**src/rtl/noc_local_injector_if.sv**
```systemverilog
// Local-port bundle between the core-side injector and the router LOCAL input.
// slave = injector side, master = core/router side.
interface noc_local_injector_if #(
    parameter int TAM_FLIT = 16
);
    logic                req_valid;
    logic                req_ready;
    logic [TAM_FLIT-1:0] req_target;
    logic [TAM_FLIT-1:0] req_size;
    logic                pay_valid;
    logic                pay_ready;
    logic [TAM_FLIT-1:0] pay_data;
    logic                credit_i;
    logic                tx;
    logic [TAM_FLIT-1:0] data_out;
    logic                busy;
    logic                pkt_done;

    modport slave (
        input  req_valid, req_target, req_size,
        input  pay_valid, pay_data, credit_i,
        output req_ready, pay_ready, tx, data_out,
        output busy, pkt_done
    );

    modport master (
        output req_valid, req_target, req_size,
        output pay_valid, pay_data, credit_i,
        input  req_ready, pay_ready, tx, data_out,
        input  busy, pkt_done
    );
endinterface

```
**src/rtl/noc_local_injector.sv**
```systemverilog
// Hermes packet injector for a router LOCAL port (header, size, payload).
// NOC_INJ_SEQNUM_EN adds a per-packet sequence flit after the size flit.
module noc_local_injector #(
    parameter int                     TAM_FLIT = 16,
    parameter logic [TAM_FLIT-1:0]    ADDRESS  = '0
) (
    input  logic                clock,
    input  logic                reset,
    noc_local_injector_if.slave bus,
    output logic [TAM_FLIT-1:0] src_addr
);

`ifdef NOC_INJ_SEQNUM_EN
    typedef enum logic [1:0] {
        IDLE, SIZE, SEQ, PAYLOAD
    } state_t;
`else
    typedef enum logic [1:0] {
        IDLE, SIZE, PAYLOAD
    } state_t;
`endif

    localparam logic [TAM_FLIT-1:0] ONE = TAM_FLIT'(1);

    state_t              state_q, state_d;
    logic [TAM_FLIT-1:0] rem_q, rem_d;
    logic [TAM_FLIT-1:0] size_q, size_d;
    logic                tx_q, tx_d;
    logic [TAM_FLIT-1:0] data_q, data_d;
    logic                last_q, last_d;
    logic                done_q, done_d;
    logic                req_rdy, pay_rdy;
    logic                slot_free;
`ifdef NOC_INJ_SEQNUM_EN
    logic [TAM_FLIT-1:0] seq_q, seq_d;
`endif

    assign slot_free = !tx_q || bus.credit_i;
    assign done_d    = tx_q && bus.credit_i && last_q;

    // Next-state, flit selection and handshakes
    always_comb begin
        state_d = state_q;
        rem_d   = rem_q;
        size_d  = size_q;
        tx_d    = tx_q;
        data_d  = data_q;
        last_d  = last_q;
        req_rdy = 1'b0;
        pay_rdy = 1'b0;
`ifdef NOC_INJ_SEQNUM_EN
        seq_d   = seq_q;
`endif
        if (slot_free) begin
            tx_d   = 1'b0;
            last_d = 1'b0;
        end
        unique case (state_q)
            IDLE: begin
                req_rdy = slot_free;
                if (bus.req_valid && slot_free) begin
                    data_d  = bus.req_target;
                    tx_d    = 1'b1;
                    rem_d   = bus.req_size;
                    size_d  = bus.req_size;
                    state_d = SIZE;
                end
            end
            SIZE: begin
                if (slot_free) begin
                    tx_d = 1'b1;
`ifdef NOC_INJ_SEQNUM_EN
                    data_d  = size_q + ONE;
                    state_d = SEQ;
`else
                    data_d = size_q;
                    if (rem_q == '0) begin
                        last_d  = 1'b1;
                        state_d = IDLE;
                    end else begin
                        state_d = PAYLOAD;
                    end
`endif
                end
            end
`ifdef NOC_INJ_SEQNUM_EN
            SEQ: begin
                if (slot_free) begin
                    tx_d   = 1'b1;
                    data_d = seq_q;
                    seq_d  = seq_q + ONE;
                    if (rem_q == '0) begin
                        last_d  = 1'b1;
                        state_d = IDLE;
                    end else begin
                        state_d = PAYLOAD;
                    end
                end
            end
`endif
            PAYLOAD: begin
                pay_rdy = slot_free;
                if (bus.pay_valid && slot_free) begin
                    tx_d   = 1'b1;
                    data_d = bus.pay_data;
                    rem_d  = rem_q - ONE;
                    if (rem_q == ONE) begin
                        last_d  = 1'b1;
                        state_d = IDLE;
                    end
                end
            end
            default: state_d = IDLE;
        endcase
    end

    // State and output register update
    always_ff @(posedge clock) begin
        if (reset) begin
            state_q <= IDLE;
            rem_q   <= '0;
            size_q  <= '0;
            tx_q    <= 1'b0;
            data_q  <= '0;
            last_q  <= 1'b0;
            done_q  <= 1'b0;
`ifdef NOC_INJ_SEQNUM_EN
            seq_q   <= '0;
`endif
        end else begin
            state_q <= state_d;
            rem_q   <= rem_d;
            size_q  <= size_d;
            tx_q    <= tx_d;
            data_q  <= data_d;
            last_q  <= last_d;
            done_q  <= done_d;
`ifdef NOC_INJ_SEQNUM_EN
            seq_q   <= seq_d;
`endif
        end
    end

    assign bus.req_ready = req_rdy;
    assign bus.pay_ready = pay_rdy;
    assign bus.tx        = tx_q;
    assign bus.data_out  = data_q;
    assign bus.pkt_done  = done_q;
    assign bus.busy      = (state_q != IDLE) || tx_q;
    assign src_addr      = ADDRESS;

endmodule

```
**src/flat_wrapper.sv**
```systemverilog
// flat-port wrapper written by rule: the top's interface ports become plain ports
module noc_local_injector_flat 
#(
    parameter int                     TAM_FLIT = 16,
    parameter logic [TAM_FLIT-1:0]    ADDRESS  = '0
)
  (clock, reset, src_addr, bus_req_valid, bus_req_target, bus_req_size, bus_pay_valid, bus_pay_data, bus_credit_i, bus_req_ready, bus_pay_ready, bus_tx, bus_data_out, bus_busy, bus_pkt_done);
  noc_local_injector_if #(.TAM_FLIT(TAM_FLIT)) bus_i ();
  input  logic clock;
  input  logic reset;
  output logic [TAM_FLIT-1:0] src_addr;
  input wire logic [$bits(bus_i.req_valid)-1:0] bus_req_valid;
  input wire logic [$bits(bus_i.req_target)-1:0] bus_req_target;
  input wire logic [$bits(bus_i.req_size)-1:0] bus_req_size;
  input wire logic [$bits(bus_i.pay_valid)-1:0] bus_pay_valid;
  input wire logic [$bits(bus_i.pay_data)-1:0] bus_pay_data;
  input wire logic [$bits(bus_i.credit_i)-1:0] bus_credit_i;
  output wire logic [$bits(bus_i.req_ready)-1:0] bus_req_ready;
  output wire logic [$bits(bus_i.pay_ready)-1:0] bus_pay_ready;
  output wire logic [$bits(bus_i.tx)-1:0] bus_tx;
  output wire logic [$bits(bus_i.data_out)-1:0] bus_data_out;
  output wire logic [$bits(bus_i.busy)-1:0] bus_busy;
  output wire logic [$bits(bus_i.pkt_done)-1:0] bus_pkt_done;
  assign bus_i.req_valid = bus_req_valid;
  assign bus_i.req_target = bus_req_target;
  assign bus_i.req_size = bus_req_size;
  assign bus_i.pay_valid = bus_pay_valid;
  assign bus_i.pay_data = bus_pay_data;
  assign bus_i.credit_i = bus_credit_i;
  assign bus_req_ready = bus_i.req_ready;
  assign bus_pay_ready = bus_i.pay_ready;
  assign bus_tx = bus_i.tx;
  assign bus_data_out = bus_i.data_out;
  assign bus_busy = bus_i.busy;
  assign bus_pkt_done = bus_i.pkt_done;
  noc_local_injector #(.TAM_FLIT(TAM_FLIT), .ADDRESS(ADDRESS)) u_core (.clock(clock), .reset(reset), .bus(bus_i), .src_addr(src_addr));
endmodule
```
**config.mk**
```make
export PLATFORM = asap7
export DESIGN_NAME = noc_local_injector_flat
export DESIGN_NICKNAME = d
export VERILOG_FILES = /design/src/rtl/noc_local_injector_if.sv /design/src/rtl/noc_local_injector.sv /design/src/flat_wrapper.sv
export SDC_FILE = /design/constraint.sdc
export NUM_CORES = 1
export LEC_CHECK = 0
export BUFFER_PORTS_ARGS = -buffer_cell BUFx2_ASAP7_75t_R
export CORE_UTILIZATION = 33
export CORNER = TC
export DETAILED_ROUTE_END_ITERATION = 10
export HOLD_SLACK_MARGIN = 12.0
export SYNTH_ARGS = -nofsm -noshare
export SYNTH_HDL_FRONTEND = slang
export SYNTH_SLANG_ARGS = --single-unit
export TNS_END_PERCENT = 50
```
**constraint.sdc**
```tcl
# times in ps, capacitances in fF
create_clock -name clock -period 290 [get_ports clock]
set_input_delay 29 -clock clock [delete_from_list [all_inputs] [get_ports clock]]
set_output_delay 29 -clock clock [all_outputs]
set_load 1 [all_outputs]
```
* Word level (Yosys, flattened, before mapping)
Index checks and enable logic that the tools add are counted.
** Storage, ports and cells
- Input bits :: 53
- Bits in latches :: 0
- Memory bits (writable) :: 0
- Memory bits (read-only) :: 0
- Output and inout port bits :: 37
- Memories kept :: 0
- Logic and storage cells :: 57
- Flip-flop bits (word level) :: 53
** Cells by class
- $add $sub $neg :: 1
- Eq/ne operators :: 7
- Muxes and demuxes :: 26
- Reductions and logical operators :: 16
- Order comparisons :: 0
- Div/mod/pow operators :: 0
- Multipliers :: 0
- Bitwise gates (word level) :: 0
- Shift operators :: 0
** Operators by type and width (count)
- $mux 16 :: 5
- $pmux 16 s3 :: 1
- $pmux 16 s2 :: 1
- $eq 16x1->1 const B :: 1
- $logic_not 16->1 :: 1
- $sub 16x1->16 const B :: 1
- $mux 1 :: 11
- $mux 2 :: 5
- $ne 2x1->1 const B :: 4
- $reduce_and 4->1 :: 2
- $pmux 2 s3 :: 1
- $logic_and 1x1->1 :: 4
- $reduce_bool 2->1 :: 2
- $pmux 1 s3 :: 1
- $reduce_and 3->1 :: 1
- $reduce_bool 3->1 :: 1
- $eq 2x1->1 const B :: 1
- $eq 2x2->1 const B :: 1
- $logic_not 2->1 :: 1
- $logic_or 1x1->1 :: 2
- $pmux 1 s2 :: 1
- $reduce_and 2->1 :: 1
- $logic_not 1->1 :: 1

* Depth between registers and ports, before layout
Gate-level depths: netlist (run 1).
- Depth after elaboration :: 6
- Mapped depth :: 7
- Mapped depth without buffers :: 5

* Worst setup path before layout (run 1)
No wires, ideal clock.
- Path kind :: register -> register
- Start :: register u_core.rem_q[8]
- End :: register u_core.last_q
- Data required time :: 275.2 ps
- Data arrival time :: 241.9 ps
- Clock period less this slack :: 256.7 ps
- Slack :: 33.3 ps
- Stages on the path, launching flop included :: 6
- Library setup time :: 14.8 ps
- Buffers on the path :: 0
- Cells stage by stage :: DFFHQNx1 AND4x2 AND4x1 AND5x1 AO221x1 AND2x4
** Between the ends
- Word-level cells in the longest chain between the ends :: 4
- Elaborated cells on any way between the ends :: 7
- Those cells by class :: 1 x eq/ne; 5 x mux; 1 x reduce/logical
** RTL lines
- start, declared :: RTL line noc_local_injector.sv:26 : logic [TAM_FLIT-1:0] rem_q, rem_d;
- start signal, assigned :: RTL line noc_local_injector.sv:132 : rem_q <= rem_d;
- $eq 16x1->1 or $logic_not 16->1 (tied branches) :: RTL line noc_local_injector.sv:107, noc_local_injector.sv:77
- $mux 1, on equally long branches :: RTL line noc_local_injector.sv:107, noc_local_injector.sv:77
- $mux 1, on equally long branches :: RTL line noc_local_injector.sv:103, noc_local_injector.sv:70
- $pmux 1 s2 * :: RTL line noc_local_injector.sv:58 : unique case (state_q)
- end signal, assigned :: RTL line noc_local_injector.sv:136 : last_q <= last_d;
- end, declared :: RTL line noc_local_injector.sv:30 : logic last_q, last_d;
Every way passes the cells marked *; elsewhere a longest branch is shown, timed or not.
A chain may end at the register's enable or synchronous reset.

* Final worst setup path (run 1)
- Start :: register u_core.tx_q, in the netlist u_core.bus.tx
- End :: output port bus_pay_ready
** Between the ends
- Word-level cells in the longest chain between the ends :: 3
** RTL lines
- start, declared :: RTL line noc_local_injector.sv:28 : logic tx_q, tx_d;
- start signal, assigned :: RTL line noc_local_injector.sv:134 : tx_q <= tx_d;
- $logic_not 1->1 :: RTL line noc_local_injector.sv:38 : assign slot_free = !tx_q || bus.credit_i;
- $logic_or 1x1->1 :: RTL line noc_local_injector.sv:38
- $mux 1 :: RTL line noc_local_injector.sv:58
- end, declared :: RTL line flat_wrapper.sv:19 : output wire logic [$bits(bus_i.pay_ready)-1:0] bus_pay_ready;
No other way between the ends.

==> results of run 1 <==
## cell usage in the layout, fill, tap and decap left out, types with 2 or more instances in the layout
cell type              n
BUFx2_ASAP7_75t_R     97
NAND2x1_ASAP7_75t_R   56
OA211x2_ASAP7_75t_R   55
INVx1_ASAP7_75t_R     54
DFFHQNx1_ASAP7_75t_R  52
AO21x1_ASAP7_75t_R    28
AND2x2_ASAP7_75t_R    27
OA21x2_ASAP7_75t_R    19
TIELOx1_ASAP7_75t_R   16
BUFx3_ASAP7_75t_R     16
AND3x1_ASAP7_75t_R    14
AO32x1_ASAP7_75t_R     8
NOR2x1_ASAP7_75t_R     6
AOI21x1_ASAP7_75t_R    6
AND4x2_ASAP7_75t_R     5
AND4x1_ASAP7_75t_R     5
OAI21x1_ASAP7_75t_R    5
BUFx4_ASAP7_75t_R      5
AND5x1_ASAP7_75t_R     4
OR3x1_ASAP7_75t_R      4
AO221x1_ASAP7_75t_R    4
BUFx6f_ASAP7_75t_R     3
AND2x4_ASAP7_75t_R     2
AOI221x1_ASAP7_75t_R   2
OR4x1_ASAP7_75t_R      2
AOI211x1_ASAP7_75t_R   2
BUFx24_ASAP7_75t_R     2
## how the worst max path moves through the flow
stage                                 start                     end  slack (ps)  depth (start not counted)
after floorplan             u_core.rem_q[8]           u_core.last_q          33                          5
after global placement    u_core.state_q[0]  u_core.bus.data_out[2]          31                          6
after detailed placement  u_core.state_q[1]        u_core.rem_q[11]          27                          7
after CTS                     u_core.bus.tx           bus_pay_ready          13                          4
after global routing          u_core.bus.tx           bus_pay_ready           6                          4
final                         u_core.bus.tx           bus_pay_ready          13                          4
## timing repair
| action | 4_1_cts | 5_1_grt |
|---|---|---|
| hold buffers | 21 | 2 |
| hold endpoints to repair | 30 | 2 |
| setup buffers | 0 | 0 |
## worst max-delay path, stage by stage, from the launching register on
cell,delay [ps]
DFFHQNx1_ASAP7_75t_R,70
OR2x2_ASAP7_75t_R,39
BUFx3_ASAP7_75t_R,30
AND3x1_ASAP7_75t_R,28
BUFx2_ASAP7_75t_R,20
## registers in the layout (all words and copies together), names as in the netlist
register,count
u_core.bus.data_out,16
u_core.last_q,1
u_core.bus.pkt_done,1
u_core.size_q,16
u_core.bus.tx,1
u_core.rem_q,16
u_core.state_q,2
## per-stage QoR
stage	total power (W)	instance area, um^2	util (%)	setup WS, ps
floorplan	0.000525	49.4	-	33.3
global placement	0.000571	55.3	38.5	31.5
detailed placement	0.000573	55.3	38.5	26.5
CTS	0.000750	58.3	40.6	13.4
global route	0.000774	58.5	40.7	6.34
finish	0.000748	58.5	40.7	13.4
## kinds of logic after synthesis
family | after synthesis | synth area share [%]
other cells | 1 | 0.0897
buf+inv | 103 | 13.1
flops | 53 | 31.7
simple gates | 129 | 24.5
compound gates | 133 | 30.7
## report_power, final
group          internal [W]  switching (W)  total, W  leakage (nW)
Clock              0.000103      0.0000747  0.000178          2.10
Sequential         0.000262      0.0000257  0.000287          12.0
Combinational      0.000150       0.000133  0.000283          33.5
Total              0.000515       0.000233  0.000748          47.6
## layout make-up
cell class | instances | area [um^2] | share of cell area (%)
Tap cell | 88 | 2.57 | 4.39
Timing Repair Buffer | 116 | 9.04 | 15.5
Sequential cell | 53 | 15.5 | 26.5
Tie cell | 16 | 0.700 | 1.20
Clock buffer | 8 | 1.46 | 2.49
Inverter | 54 | 2.36 | 4.04
Multi-Input combinational cell | 262 | 26.9 | 46.0
## routing by layer
layer,vias up,share of wire [%]
M3,245,44
M5,0,4.8
M2,2101,40
M7,-,0
M4,57,11
M1,1591,-
M6,0,0
==> impl_results.html, run 1 <==
<table>
<tr><th>Metric</th><th>Value</th></tr>
<tr><th colspan="2">Critical path</th></tr>
<tr><td>Critical path required time</td><td>261 ps</td></tr>
<tr><td>Slack of the worst reg-to-reg path</td><td>22 ps</td></tr>
<tr><td>Reg2reg start</td><td>u_core.state_q[1]</td></tr>
<tr><td>Endpoint kind of the worst setup timing path</td><td>output pin</td></tr>
<tr><td>Crit Path Class</td><td>flip-flop to output pin</td></tr>
<tr><td>Largest driver fanout on the critical path</td><td>7</td></tr>
<tr><td>Reg-to-reg critical path endpoint</td><td>u_core.rem_q[11]</td></tr>
<tr><td>Category of the worst setup path launch point</td><td>flip-flop</td></tr>
<tr><td>Worst r2r path cells</td><td>7</td></tr>
<tr><td>Arrival time of the worst setup path</td><td>248 ps</td></tr>
<tr><th colspan="2">Floorplan</th></tr>
<tr><td>Number of top-level pins</td><td>90</td></tr>
<tr><td>Area of the core</td><td>144 um^2</td></tr>
<tr><td>Total number of placement rows</td><td>44</td></tr>
<tr><td>Die Y</td><td>14.2 um</td></tr>
<tr><td>Chip Width</td><td>14.2 um</td></tr>
<tr><td>Die footprint</td><td>200 um^2</td></tr>
<tr><td>Initial core utilization</td><td>33.9%</td></tr>
<tr><th colspan="2">Placement</th></tr>
<tr><td>Number of placed cells counting well taps</td><td>566</td></tr>
<tr><td>Gp weighted congestion</td><td>0.577</td></tr>
<tr><td>Number of I/O port buffers</td><td>73</td></tr>
<tr><td>Half-perimeter wire length after detailed placement</td><td>837 um</td></tr>
<tr><th colspan="2">Clock tree</th></tr>
<tr><td>Resized cells post-CTS</td><td>0</td></tr>
<tr><td>H-Tree Level Count</td><td>2</td></tr>
<tr><td>Worst-path clk slew</td><td>31 ps</td></tr>
<tr><td>Cell at the root of the clock tree</td><td>BUFx4_ASAP7_75t_R</td></tr>
<tr><td>Insertion delay to the later sink of the worst-skew pair</td><td>61 ps</td></tr>
<tr><td>Clock tree from TritonCTS</td><td>built</td></tr>
<tr><td>CTS Sinks</td><td>53</td></tr>
<tr><td>CTS Buf Count</td><td>5</td></tr>
<tr><td>CTS Buffer Depth</td><td>2</td></tr>
<tr><th colspan="2">GRT</th></tr>
<tr><td>Most used routing layer</td><td>M2</td></tr>
<tr><td>First-pass GRT wire length</td><td>1750 um</td></tr>
<tr><td>GR Overflow Total</td><td>0</td></tr>
<tr><td>GRT Overall Usage</td><td>6.90%</td></tr>
<tr><td>Via count of the first global-routing pass</td><td>3,759</td></tr>
<tr><td>M3 Usage GRT</td><td>12.7%</td></tr>
<tr><td>Global Route M4 Usage</td><td>2.05%</td></tr>
<tr><td>M2 usage in global routing</td><td>16.5%</td></tr>
<tr><td>Largest net degree at the start of global routing</td><td>49</td></tr>
<tr><th colspan="2">Finish</th></tr>
<tr><td>Non-filler instance count after layout</td><td>597</td></tr>
<tr><td>Fraction of layout cells with a size suffix above 1</td><td>47.0%</td></tr>
<tr><td># fillers</td><td>775</td></tr>
<tr><td># diodes</td><td>0</td></tr>
<tr><td>Syn-to-layout area delta</td><td>19.9%</td></tr>
<tr><td>Nets@finish</td><td>561</td></tr>
<tr><th colspan="2">Route</th></tr>
<tr><td>M4 layer wire length in the routed design</td><td>119 um</td></tr>
<tr><td>Total detailed-routing wirelength</td><td>1120 um</td></tr>
<tr><td>Average routed wire per standard cell</td><td>1.87 um</td></tr>
<tr><td>DRC</td><td>0</td></tr>
<tr><td>Routed via count</td><td>3,994</td></tr>
<tr><td>Vias per inst</td><td>6.69</td></tr>
<tr><td>Total length of routed M3 wires</td><td>492 um</td></tr>
<tr><td>DRC violation total after the first TritonRoute iteration</td><td>90</td></tr>
<tr><td>Antenna Violating Nets Remaining</td><td>0</td></tr>
<tr><td>Pre-antenna DRT Iters</td><td>3</td></tr>
<tr><td>Total routed wire length on the M2 layer</td><td>449 um</td></tr>
<tr><th colspan="2">Min path</th></tr>
<tr><td>Hold Crit Start</td><td>bus_credit_i</td></tr>
<tr><td>Hold Crit Class</td><td>input port to flip-flop</td></tr>
<tr><td>Number of cells traversed by the worst hold path</td><td>5</td></tr>
<tr><td>Hold path endpoint</td><td>u_core.bus.pkt_done</td></tr>
<tr><th colspan="2">Synth</th></tr>
<tr><td>Portion of synthesized cell area occupied by the leading cell type</td><td>31.7%</td></tr>
<tr><td>Post-synth cell types</td><td>33</td></tr>
<tr><td>Most frequent cells after synthesis</td><td>56 x NAND2x1_ASAP7_75t_R, 55 x OA211x2_ASAP7_75t_R, 54 x INVx1_ASAP7_75t_R</td></tr>
<tr><td>Share of synthesized registers carrying an async set or reset</td><td>0%</td></tr>
<tr><td>Primary FF master, synth</td><td>DFFHQNx1_ASAP7_75t_R</td></tr>
<tr><td>Synthesized instance count</td><td>419</td></tr>
<tr><td>Top cells by area in the synthesized netlist</td><td>DFFHQNx1_ASAP7_75t_R 32%, OA211x2_ASAP7_75t_R 13%, NAND2x1_ASAP7_75t_R 10%</td></tr>
<tr><td>Synthesized area per cell</td><td>0.116 um^2</td></tr>
<tr><td>Sequential share of the synthesized area</td><td>31.7%</td></tr>
<tr><td>Cell area after synthesis</td><td>48.8 um^2</td></tr>
<tr><td>Largest area contributor in the synthesized netlist</td><td>DFFHQNx1_ASAP7_75t_R</td></tr>
<tr><td>Leading cell type by number of instances after synthesis</td><td>NAND2x1_ASAP7_75t_R</td></tr>
<tr><td>Number of flip-flops and latches in the synthesized netlist</td><td>53</td></tr>
<tr><td>Yosys warns</td><td>1</td></tr>
<tr><th colspan="2">Timing</th></tr>
<tr><td>Number of hold violations in the final report</td><td>0</td></tr>
<tr><td>Max Slew Vio Count</td><td>0</td></tr>
<tr><td>Period utilisation layout</td><td>95.4%</td></tr>
<tr><td>Post-route worst hold slack</td><td>12.5 ps</td></tr>
<tr><td>Crit path time final</td><td>277 ps</td></tr>
<tr><td>Timing-limited maximum frequency</td><td>3620 MHz</td></tr>
<tr><td>Actual slew at the worst max-slew pin</td><td>79.8 ps</td></tr>
<tr><td>Setup repair after global routing missed its margin</td><td>no</td></tr>
<tr><td>Number of endpoints failing setup at the final stage</td><td>0</td></tr>
<tr><td>Setup Skew</td><td>3.70 ps</td></tr>
<tr><td>Tightest slew margin relative to the limit</td><td>75.1%</td></tr>
<tr><td>Sum Neg Setup Slack</td><td>0 ps</td></tr>
<tr><th colspan="2">Status</th></tr>
<tr><td>Result of the run</td><td>completed</td></tr>
<tr><th colspan="2">Power</th></tr>
<tr><td>Static power due to leakage</td><td>47.6 nW</td></tr>
<tr><td>Worst VDD drop</td><td>3.05 mV</td></tr>
<tr><td>P per Cell Area</td><td>12,800 nW/um^2</td></tr>
<tr><th colspan="2">Flow run</th></tr>
<tr><td>Max-cap check violation count</td><td>0</td></tr>
</table>
No activity file was read; power rests on OpenSTA's default activity.
==> run 2: changes to the inputs <==
--- a/config.mk
+++ b/config.mk
@@ -7,8 +7,11 @@
 export LEC_CHECK = 0
 export BUFFER_PORTS_ARGS = -buffer_cell BUFx2_ASAP7_75t_R
-export CORE_UTILIZATION = 33
+export CELL_PAD_IN_SITES_DETAIL_PLACEMENT = 1
+export CELL_PAD_IN_SITES_GLOBAL_PLACEMENT = 2
+export CORE_UTILIZATION = 30
 export CORNER = TC
 export DETAILED_ROUTE_END_ITERATION = 10
 export HOLD_SLACK_MARGIN = 12.0
+export PLACE_DENSITY_LB_ADDON = 0.1
 export SYNTH_ARGS = -nofsm -noshare
 export SYNTH_HDL_FRONTEND = slang
==> constraint.sdc (replaced) <==
# times in ps, capacitances in fF
create_clock -name clock -period 290 [get_ports clock]
set_input_delay 43.5 -clock clock [delete_from_list [all_inputs] [get_ports clock]]
set_output_delay 43.5 -clock clock [all_outputs]
set_load 1 [all_outputs]
==> run 2 against run 1 <==
Effect of this change: highest routed layer unchanged; wire length is 10% higher; cell count is 0.50% higher; critical path depth stayed put.
==> impl_results.html, run 2 (synthesized netlist as in run 1, its figures left out) <==
<table>
<tr><th>Metric</th><th>Value</th></tr>
<tr><th colspan="2">Status</th></tr>
<tr><td>Result of the run</td><td>completed</td></tr>
<tr><th colspan="2">Route</th></tr>
<tr><td>Average routed wire per standard cell</td><td>2.05 um (+9.8%)</td></tr>
<tr><td>Total detailed-routing wirelength</td><td>1230 um (+10%)</td></tr>
<tr><td>Pre-antenna DRT Iters</td><td>3 (unchanged)</td></tr>
<tr><td>Vias per inst</td><td>6.52 (-2.5%)</td></tr>
<tr><td>DRC violation total after the first TritonRoute iteration</td><td>130 (+44%)</td></tr>
<tr><td>Routed via count</td><td>3,912 (-2.1%)</td></tr>
<tr><td>DRC</td><td>0 (unchanged)</td></tr>
<tr><td>Antenna Violating Nets Remaining</td><td>0 (unchanged)</td></tr>
<tr><th colspan="2">Timing</th></tr>
<tr><td>Actual slew at the worst max-slew pin</td><td>84.1 ps (+4.37 ps)</td></tr>
<tr><td>Tightest slew margin relative to the limit</td><td>73.7% (-1.4 points)</td></tr>
<tr><td>Period utilisation layout</td><td>94.7% (-0.70 points)</td></tr>
<tr><td>Timing-limited maximum frequency</td><td>3640 MHz (+0.74%)</td></tr>
<tr><td>Sum Neg Setup Slack</td><td>0 ps (unchanged)</td></tr>
<tr><td>Crit path time final</td><td>275 ps (-2.03 ps)</td></tr>
<tr><td>Setup Skew</td><td>4.26 ps (+0.560 ps)</td></tr>
<tr><td>Max Slew Vio Count</td><td>0 (unchanged)</td></tr>
<tr><td>Setup repair after global routing missed its margin</td><td>no</td></tr>
<tr><td>Number of endpoints failing setup at the final stage</td><td>0 (unchanged)</td></tr>
<tr><td>Number of hold violations in the final report</td><td>0 (unchanged)</td></tr>
<tr><td>Smallest setup slack after layout</td><td>15.4 ps (+2.03 ps)</td></tr>
<tr><th colspan="2">Clock tree</th></tr>
<tr><td>CTS Sinks</td><td>53 (unchanged)</td></tr>
<tr><td>Post-CTS setup repair buffer count</td><td>0 (unchanged)</td></tr>
<tr><td>Cell at the root of the clock tree</td><td>BUFx4_ASAP7_75t_R</td></tr>
<tr><td>H-Tree Level Count</td><td>2 (unchanged)</td></tr>
<tr><td>Worst-path clk slew</td><td>31 ps (about the same)</td></tr>
<tr><td>Clock tree from TritonCTS</td><td>built</td></tr>
<tr><td>Post-CTS Hold Buffers</td><td>9 (-57%)</td></tr>
<tr><td>CTS Buffer Depth</td><td>2 (unchanged)</td></tr>
<tr><td>Resized cells post-CTS</td><td>0 (unchanged)</td></tr>
<tr><td>CTS Buf Count</td><td>5 (unchanged)</td></tr>
<tr><td>Insertion delay to the later sink of the worst-skew pair</td><td>62 ps (about the same)</td></tr>
<tr><th colspan="2">Power</th></tr>
<tr><td>Share of total power in the clock network</td><td>20.2% (-3.6 points)</td></tr>
<tr><td>Combinational group share of total power</td><td>40.1% (+2.3 points)</td></tr>
<tr><td>Internal power component</td><td>0.000485 W (-5.8%)</td></tr>
<tr><td>Sequential share of power</td><td>39.8% (+1.4 points)</td></tr>
<tr><td>Switching portion of total power</td><td>32.5% (+1.3 points)</td></tr>
<tr><td>Static power due to leakage</td><td>47.0 nW (-1.3%)</td></tr>
<tr><td>Total power after layout</td><td>0.000718 W (-4.0%)</td></tr>
<tr><td>Net switching power of the design</td><td>0.000233 W (about the same)</td></tr>
<tr><td>Worst VDD drop</td><td>2.95 mV (-3.6%)</td></tr>
<tr><td>P per Cell Area</td><td>12,400 nW/um^2 (-3.4%)</td></tr>
<tr><th colspan="2">Floorplan</th></tr>
<tr><td>Number of top-level pins</td><td>90 (unchanged)</td></tr>
<tr><td>Total number of placement rows</td><td>46 (+4.5%)</td></tr>
<tr><td>Initial core utilization</td><td>30.9% (-3.0 points)</td></tr>
<tr><td>Chip Width</td><td>14.7 um (+4.2%)</td></tr>
<tr><td>Die Y</td><td>14.7 um (+4.2%)</td></tr>
<tr><td>Area of the core</td><td>158 um^2 (+9.7%)</td></tr>
<tr><td>Die footprint</td><td>218 um^2 (+8.6%)</td></tr>
<tr><th colspan="2">Finish</th></tr>
<tr><td>Syn-to-layout area delta</td><td>19.2%</td></tr>
<tr><td>Leading cell types in the layout, fill and taps excluded</td><td>89 x BUFx2_ASAP7_75t_R, 56 x NAND2x1_ASAP7_75t_R, 55 x OA211x2_ASAP7_75t_R</td></tr>
<tr><td># diodes</td><td>0 (unchanged)</td></tr>
<tr><td>Fraction of layout cells with a size suffix above 1</td><td>46.9% (-0.10 points)</td></tr>
<tr><td># fillers</td><td>1,003 (+29%)</td></tr>
<tr><td>Nets@finish</td><td>561 (unchanged)</td></tr>
<tr><td>Leading cell type in the layout, fill and taps excluded</td><td>BUFx2_ASAP7_75t_R</td></tr>
<tr><td>Cell area after layout</td><td>58.1 um^2 (-0.60%)</td></tr>
<tr><th colspan="2">Flow run</th></tr>
<tr><td>Max-cap check violation count</td><td>0 (unchanged)</td></tr>
<tr><th colspan="2">GRT</th></tr>
<tr><td>First-pass GRT wire length</td><td>1920 um (+9.4%)</td></tr>
<tr><td>Largest net degree at the start of global routing</td><td>33 (-33%)</td></tr>
<tr><td>Via count of the first global-routing pass</td><td>3,734 (-0.67%)</td></tr>
<tr><td>GRT Overall Usage</td><td>7.00% (+0.10 points)</td></tr>
<tr><td>GR Overflow Total</td><td>0 (unchanged)</td></tr>
<tr><th colspan="2">Critical path</th></tr>
<tr><td>Slack of the worst reg-to-reg path</td><td>25 ps (+3 ps)</td></tr>
<tr><td>Reg2reg start</td><td>u_core.state_q[1]</td></tr>
<tr><td>Maximum cell stage delay along the critical path</td><td>69 ps (about the same)</td></tr>
<tr><td>Critical path required time</td><td>247 ps (-15 ps)</td></tr>
<tr><td>Cell with the biggest individual delay on the critical path</td><td>DFFHQNx1_ASAP7_75t_R</td></tr>
<tr><td>Cell-by-cell listing of the critical path</td><td>BUFx3, AND3x1, INVx1, BUFx2</td></tr>
<tr><td>Crit Path Class</td><td>flip-flop to output pin</td></tr>
<tr><td>Worst r2r path cells</td><td>7 (unchanged)</td></tr>
<tr><td>Category of the worst setup path launch point</td><td>flip-flop</td></tr>
<tr><td>Reg-to-reg critical path endpoint</td><td>u_core.rem_q[11]</td></tr>
<tr><td>Arrival time of the worst setup path</td><td>231 ps (-17 ps)</td></tr>
<tr><td>Top cell family by delay on the critical path</td><td>flip-flops</td></tr>
<tr><td>Worst path buffer plus inverter count</td><td>3 (+1)</td></tr>
<tr><td>Largest driver fanout on the critical path</td><td>23 (+16)</td></tr>
<tr><td>Endpoint kind of the worst setup timing path</td><td>output pin</td></tr>
<tr><th colspan="2">Min path</th></tr>
<tr><td>Hold path endpoint</td><td>u_core.size_q[7]</td></tr>
<tr><td>Hold Crit Class</td><td>input port to flip-flop</td></tr>
<tr><td>Number of cells traversed by the worst hold path</td><td>2 (-3)</td></tr>
<tr><td>Hold Crit Start</td><td>bus_req_size[7]</td></tr>
<tr><th colspan="2">Placement</th></tr>
<tr><td>Worst setup slack after placement</td><td>24.0 ps (-2.47 ps)</td></tr>
<tr><td>Gp weighted congestion</td><td>0.543 (-5.9%)</td></tr>
<tr><td>Half-perimeter wire length after detailed placement</td><td>927 um (+11%)</td></tr>
<tr><td>Number of I/O port buffers</td><td>73 (unchanged)</td></tr>
<tr><td>Instance area after placement</td><td>55.9 um^2 (+1.0%)</td></tr>
</table>
## run 2: cell count changes in the layout (fill, tap and decap cells not counted), sizes merged
cell | before | now
BUF | 124 | 123
## run 2: area by class of cell
| type | instances | area, um^2 | share of cell area (%) |
|---|---|---|---|
| timing repair buffer | 116 | 8.97 | 15.4 |
| tie | 16 | 0.700 | 1.20 |
| sequential | 53 | 15.5 | 26.6 |
| inverter | 54 | 2.36 | 4.06 |
| multi-input combinational | 262 | 26.9 | 46.2 |
| tap | 92 | 2.68 | 4.62 |
| clock buffer | 7 | 1.06 | 1.83 |
## run 2: per-stage QoR
stage | std cells | utilization, % | hold WS (ps)
3_5_place_dp | 577 | 35.5 | 59.6
6_report | 600 | 36.9 | 16.2
3_3_place_gp | 577 | 35.5 | 58.8
4_1_cts | 593 | 36.5 | 12.3
5_1_grt | 600 | 36.9 | 12.1
2_1_floorplan | 434 | - | 55.7
## run 2: power by group through the flow
stage          clock [W]  sequential [W]  combinational, W
2_1_floorplan          0        0.000293          0.000232
3_3_place_gp           0        0.000295          0.000284
3_5_place_dp           0        0.000295          0.000285
4_1_cts         0.000148        0.000286          0.000288
5_1_grt         0.000155        0.000288          0.000304
6_report        0.000145        0.000285          0.000288
## run 2: worst max path at each step
stage	startpoint	endpoint	slack, ps	depth (start not counted)
detailed placement	bus_req_valid	u_core.rem_q[4]	24	7
global placement	bus_req_valid	u_core.rem_q[4]	26	7
global route	u_core.state_q[1]	bus_busy	3	4
floorplan	u_core.rem_q[8]	u_core.last_q	33	5
finish	u_core.state_q[1]	bus_busy	15	4
CTS	u_core.state_q[1]	bus_busy	13	4
## run 2: layer usage
metal  vias up  GRT usage, %  routed length [um]
M1        1590             -                   -
M2        2084          16.5                 531
M3         182          13.3                 560
M4          56          2.22                  90
M5           0          2.14                  47
M6           0             0                   0
M7           -             0                   0
==> run 3: changes to the inputs <==
Settings changed: RECOVER_POWER from default to 50, SKIP_LAST_GASP from default to 1.
==> run 3 against run 2 <==
Effect of this change: clock power about the same; cell count unchanged; hold slack improved by 0.084 ps; core utilization decreased by 0.083 points; flip-flop and latch count unchanged; global-route usage unchanged; combinational power about the same; maximum frequency about the same; critical path depth unchanged; first-iteration DRC count decreased by 5.4%; critical endpoint unchanged; highest routed layer unchanged; sequential share of layout area increased by 0.060 points.
==> impl_results.html, run 3 (synthesized netlist as in run 1, its figures left out) <==
<table>
<tr><th>Metric</th><th>Value</th></tr>
<tr><th colspan="2">Timing</th></tr>
<tr><td>Number of hold violations in the final report</td><td>0 (unchanged)</td></tr>
<tr><td>Number of endpoints failing setup at the final stage</td><td>0 (unchanged)</td></tr>
<tr><td>Timing-limited maximum frequency</td><td>3640 MHz (about the same)</td></tr>
<tr><td>Max Slew Vio Count</td><td>0 (unchanged)</td></tr>
<tr><td>Crit path time final</td><td>275 ps (+0.0532 ps)</td></tr>
<tr><td>Sum Neg Setup Slack</td><td>0 ps (unchanged)</td></tr>
<tr><td>Setup Skew</td><td>4.20 ps (-0.0649 ps)</td></tr>
<tr><td>Setup repair after global routing missed its margin</td><td>no</td></tr>
<tr><td>Actual slew at the worst max-slew pin</td><td>84.7 ps (+0.590 ps)</td></tr>
<tr><td>Period utilisation layout</td><td>94.7% (about the same)</td></tr>
<tr><td>Tightest slew margin relative to the limit</td><td>73.5% (-0.18 points)</td></tr>
<tr><th colspan="2">Finish</th></tr>
<tr><td>Syn-to-layout area delta</td><td>18.9%</td></tr>
<tr><td>Nets@finish</td><td>561 (unchanged)</td></tr>
<tr><td>Cell area after layout</td><td>58.0 um^2 (-0.23%)</td></tr>
<tr><td># fillers</td><td>1,004 (+0.10%)</td></tr>
<tr><td>Leading cell type in the layout, fill and taps excluded</td><td>BUFx2_ASAP7_75t_R</td></tr>
<tr><td># diodes</td><td>0 (unchanged)</td></tr>
<tr><td>Leading cell types in the layout, fill and taps excluded</td><td>94 x BUFx2_ASAP7_75t_R, 57 x NAND2x1_ASAP7_75t_R, 55 x OA211x2_ASAP7_75t_R</td></tr>
<tr><td>Non-filler instance count after layout</td><td>600 (unchanged)</td></tr>
<tr><td>Fraction of layout cells with a size suffix above 1</td><td>46.7% (-0.20 points)</td></tr>
<tr><th colspan="2">Flow run</th></tr>
<tr><td>Max-cap check violation count</td><td>0 (unchanged)</td></tr>
<tr><th colspan="2">Clock tree</th></tr>
<tr><td>Worst-path clk slew</td><td>30 ps (about the same)</td></tr>
<tr><td>Insertion delay to the later sink of the worst-skew pair</td><td>61 ps (about the same)</td></tr>
<tr><td>Post-CTS setup repair buffer count</td><td>0 (unchanged)</td></tr>
<tr><td>Resized cells post-CTS</td><td>0 (unchanged)</td></tr>
<tr><td>Cell at the root of the clock tree</td><td>BUFx4_ASAP7_75t_R</td></tr>
<tr><td>CTS Sinks</td><td>53 (unchanged)</td></tr>
<tr><td>CTS Buf Count</td><td>5 (unchanged)</td></tr>
<tr><td>CTS Buffer Depth</td><td>2 (unchanged)</td></tr>
<tr><td>H-Tree Level Count</td><td>2 (unchanged)</td></tr>
<tr><td>Clock tree from TritonCTS</td><td>built</td></tr>
<tr><th colspan="2">Min path</th></tr>
<tr><td>Hold Crit Class</td><td>input port to flip-flop</td></tr>
<tr><th colspan="2">Critical path</th></tr>
<tr><td>Crit Path Class</td><td>flip-flop to output pin</td></tr>
<tr><td>CP Capture Point</td><td>bus_busy</td></tr>
<tr><td>Slack of the worst reg-to-reg path</td><td>17 ps (-8 ps)</td></tr>
<tr><td>Reg-to-reg critical path endpoint</td><td>u_core.rem_q[4]</td></tr>
<tr><td>Reg2reg start</td><td>u_core.state_q[0]</td></tr>
<tr><td>Startpoint of the most critical setup path</td><td>u_core.state_q[1]</td></tr>
<tr><td>Worst r2r path cells</td><td>5 (-2)</td></tr>
<tr><td>Category of the worst setup path launch point</td><td>flip-flop</td></tr>
<tr><td>Endpoint kind of the worst setup timing path</td><td>output pin</td></tr>
<tr><td>Arrival time of the worst setup path</td><td>231 ps (about the same)</td></tr>
<tr><td>Critical path required time</td><td>247 ps (about the same)</td></tr>
<tr><td>Largest driver fanout on the critical path</td><td>23 (unchanged)</td></tr>
<tr><th colspan="2">GRT</th></tr>
<tr><td>GR Overflow Total</td><td>0 (unchanged)</td></tr>
<tr><td>M2 usage in global routing</td><td>16.5% (unchanged)</td></tr>
<tr><td>GRT Overall Usage</td><td>7.00% (unchanged)</td></tr>
<tr><td>M3 Usage GRT</td><td>13.3% (unchanged)</td></tr>
<tr><td>Most used routing layer</td><td>M2</td></tr>
<tr><td>First-pass GRT wire length</td><td>1920 um (unchanged)</td></tr>
<tr><td>Largest net degree at the start of global routing</td><td>33 (unchanged)</td></tr>
<tr><td>Global Route M4 Usage</td><td>2.22% (unchanged)</td></tr>
<tr><td>Via count of the first global-routing pass</td><td>3,734 (unchanged)</td></tr>
<tr><th colspan="2">Route</th></tr>
<tr><td>Total detailed-routing wirelength</td><td>1230 um (+0.16%)</td></tr>
<tr><td>Pre-antenna DRT Iters</td><td>3 (unchanged)</td></tr>
<tr><td>Average routed wire per standard cell</td><td>2.05 um (+0.16%)</td></tr>
<tr><td>DRC</td><td>0 (unchanged)</td></tr>
<tr><td>Vias per inst</td><td>6.52 (about the same)</td></tr>
<tr><td>DRC violation total after the first TritonRoute iteration</td><td>123 (-5.4%)</td></tr>
<tr><td>Routed via count</td><td>3,913 (+0.026%)</td></tr>
<tr><td>Antenna Violating Nets Remaining</td><td>0 (unchanged)</td></tr>
<tr><th colspan="2">Placement</th></tr>
<tr><td>Gp weighted congestion</td><td>0.543 (unchanged)</td></tr>
<tr><td>Instance area after placement</td><td>55.9 um^2 (unchanged)</td></tr>
<tr><td>Number of I/O port buffers</td><td>73 (unchanged)</td></tr>
<tr><td>Number of placed cells counting well taps</td><td>577 (unchanged)</td></tr>
<tr><td>Half-perimeter wire length after detailed placement</td><td>927 um (unchanged)</td></tr>
<tr><th colspan="2">Power</th></tr>
<tr><td>Static power due to leakage</td><td>46.8 nW (-0.55%)</td></tr>
<tr><td>P per Cell Area</td><td>12,300 nW/um^2 (about the same)</td></tr>
<tr><td>Worst VDD drop</td><td>2.94 mV (-0.18%)</td></tr>
<tr><th colspan="2">Floorplan</th></tr>
<tr><td>Chip Width</td><td>14.7 um (unchanged)</td></tr>
<tr><td>Initial core utilization</td><td>30.9% (unchanged)</td></tr>
<tr><td>Die footprint</td><td>218 um^2 (unchanged)</td></tr>
<tr><td>Number of top-level pins</td><td>90 (unchanged)</td></tr>
<tr><td>Area of the core</td><td>158 um^2 (unchanged)</td></tr>
<tr><td>Die Y</td><td>14.7 um (unchanged)</td></tr>
<tr><td>Total number of placement rows</td><td>46 (unchanged)</td></tr>
<tr><th colspan="2">Status</th></tr>
<tr><td>Result of the run</td><td>completed</td></tr>
</table>
==> run 3: cell types whose count changed in the layout (fill, tap and decap cells not counted) <==
cell and delta:
BUFx2_ASAP7_75t_R +5, BUFx3_ASAP7_75t_R -5, NAND2x1_ASAP7_75t_R +1, NAND2x2_ASAP7_75t_R -1
==> run 3: worst min path at each step <==
stage / cells after the start / slack, ps / end / from
after detailed placement: 1 / 60 / u_core.size_q[13] / u_core.size_q[13]
after CTS: 2 / 12 / u_core.size_q[10] / bus_req_size[10]
after floorplan: 1 / 56 / u_core.size_q[13] / u_core.size_q[13]
after global placement: 1 / 59 / u_core.size_q[13] / u_core.size_q[13]
final: 2 / 16 / u_core.size_q[7] / bus_req_size[7]
after global routing: 2 / 12 / u_core.size_q[7] / bus_req_size[7]
==> run 3: per-layer routing <==
layer  routed length (um)  up-vias  share of wire, %
M7                      0        -                 0
M6                      0        0                 0
M5                     47        0               3.8
M4                     88       56               7.1
M3                    565      174                46
M2                    531     2093                43
M1                      -     1590                 -
==> run 3: layout make-up <==
type | count | area [um^2] | area share [%]
multi-input combinational | 262 | 26.8 | 46.2
sequential | 53 | 15.5 | 26.7
timing repair buffer | 116 | 8.89 | 15.3
tap | 92 | 2.68 | 4.63
inverter | 54 | 2.36 | 4.07
clock buffer | 7 | 1.06 | 1.84
tie | 16 | 0.700 | 1.21
==> run 3: where the power goes <==
group	switching (W)	internal, W	total (W)
combinational	0.000136	0.000150	0.000286
sequential	0.0000238	0.000262	0.000285
clock	0.0000727	0.0000721	0.000145
==> run 3: worst max-delay path, stage by stage (launching register included) <==
cell	delay, ps
DFFHQNx1_ASAP7_75t_R	69
BUFx3_ASAP7_75t_R	42
AND3x1_ASAP7_75t_R	32
INVx1_ASAP7_75t_R	8
BUFx2_ASAP7_75t_R	19
==> run 3: stage by stage <==
stage	power, W	utilization [%]	hold WS, ps	setup WS [ps]
after detailed placement	0.000580	35.5	59.6	24.0
after floorplan	0.000525	-	55.7	33.3
after global placement	0.000579	35.5	58.8	25.9
after CTS	0.000722	36.5	12.3	12.8
final	0.000716	36.8	16.3	15.4
after global routing	0.000744	36.8	12.1	3.47
==> run 3: repair_timing <==
action,in CTS,in global routing
endpoints found under the hold margin,10,7
setup endpoints to repair,0,0
hold buffers,9,7
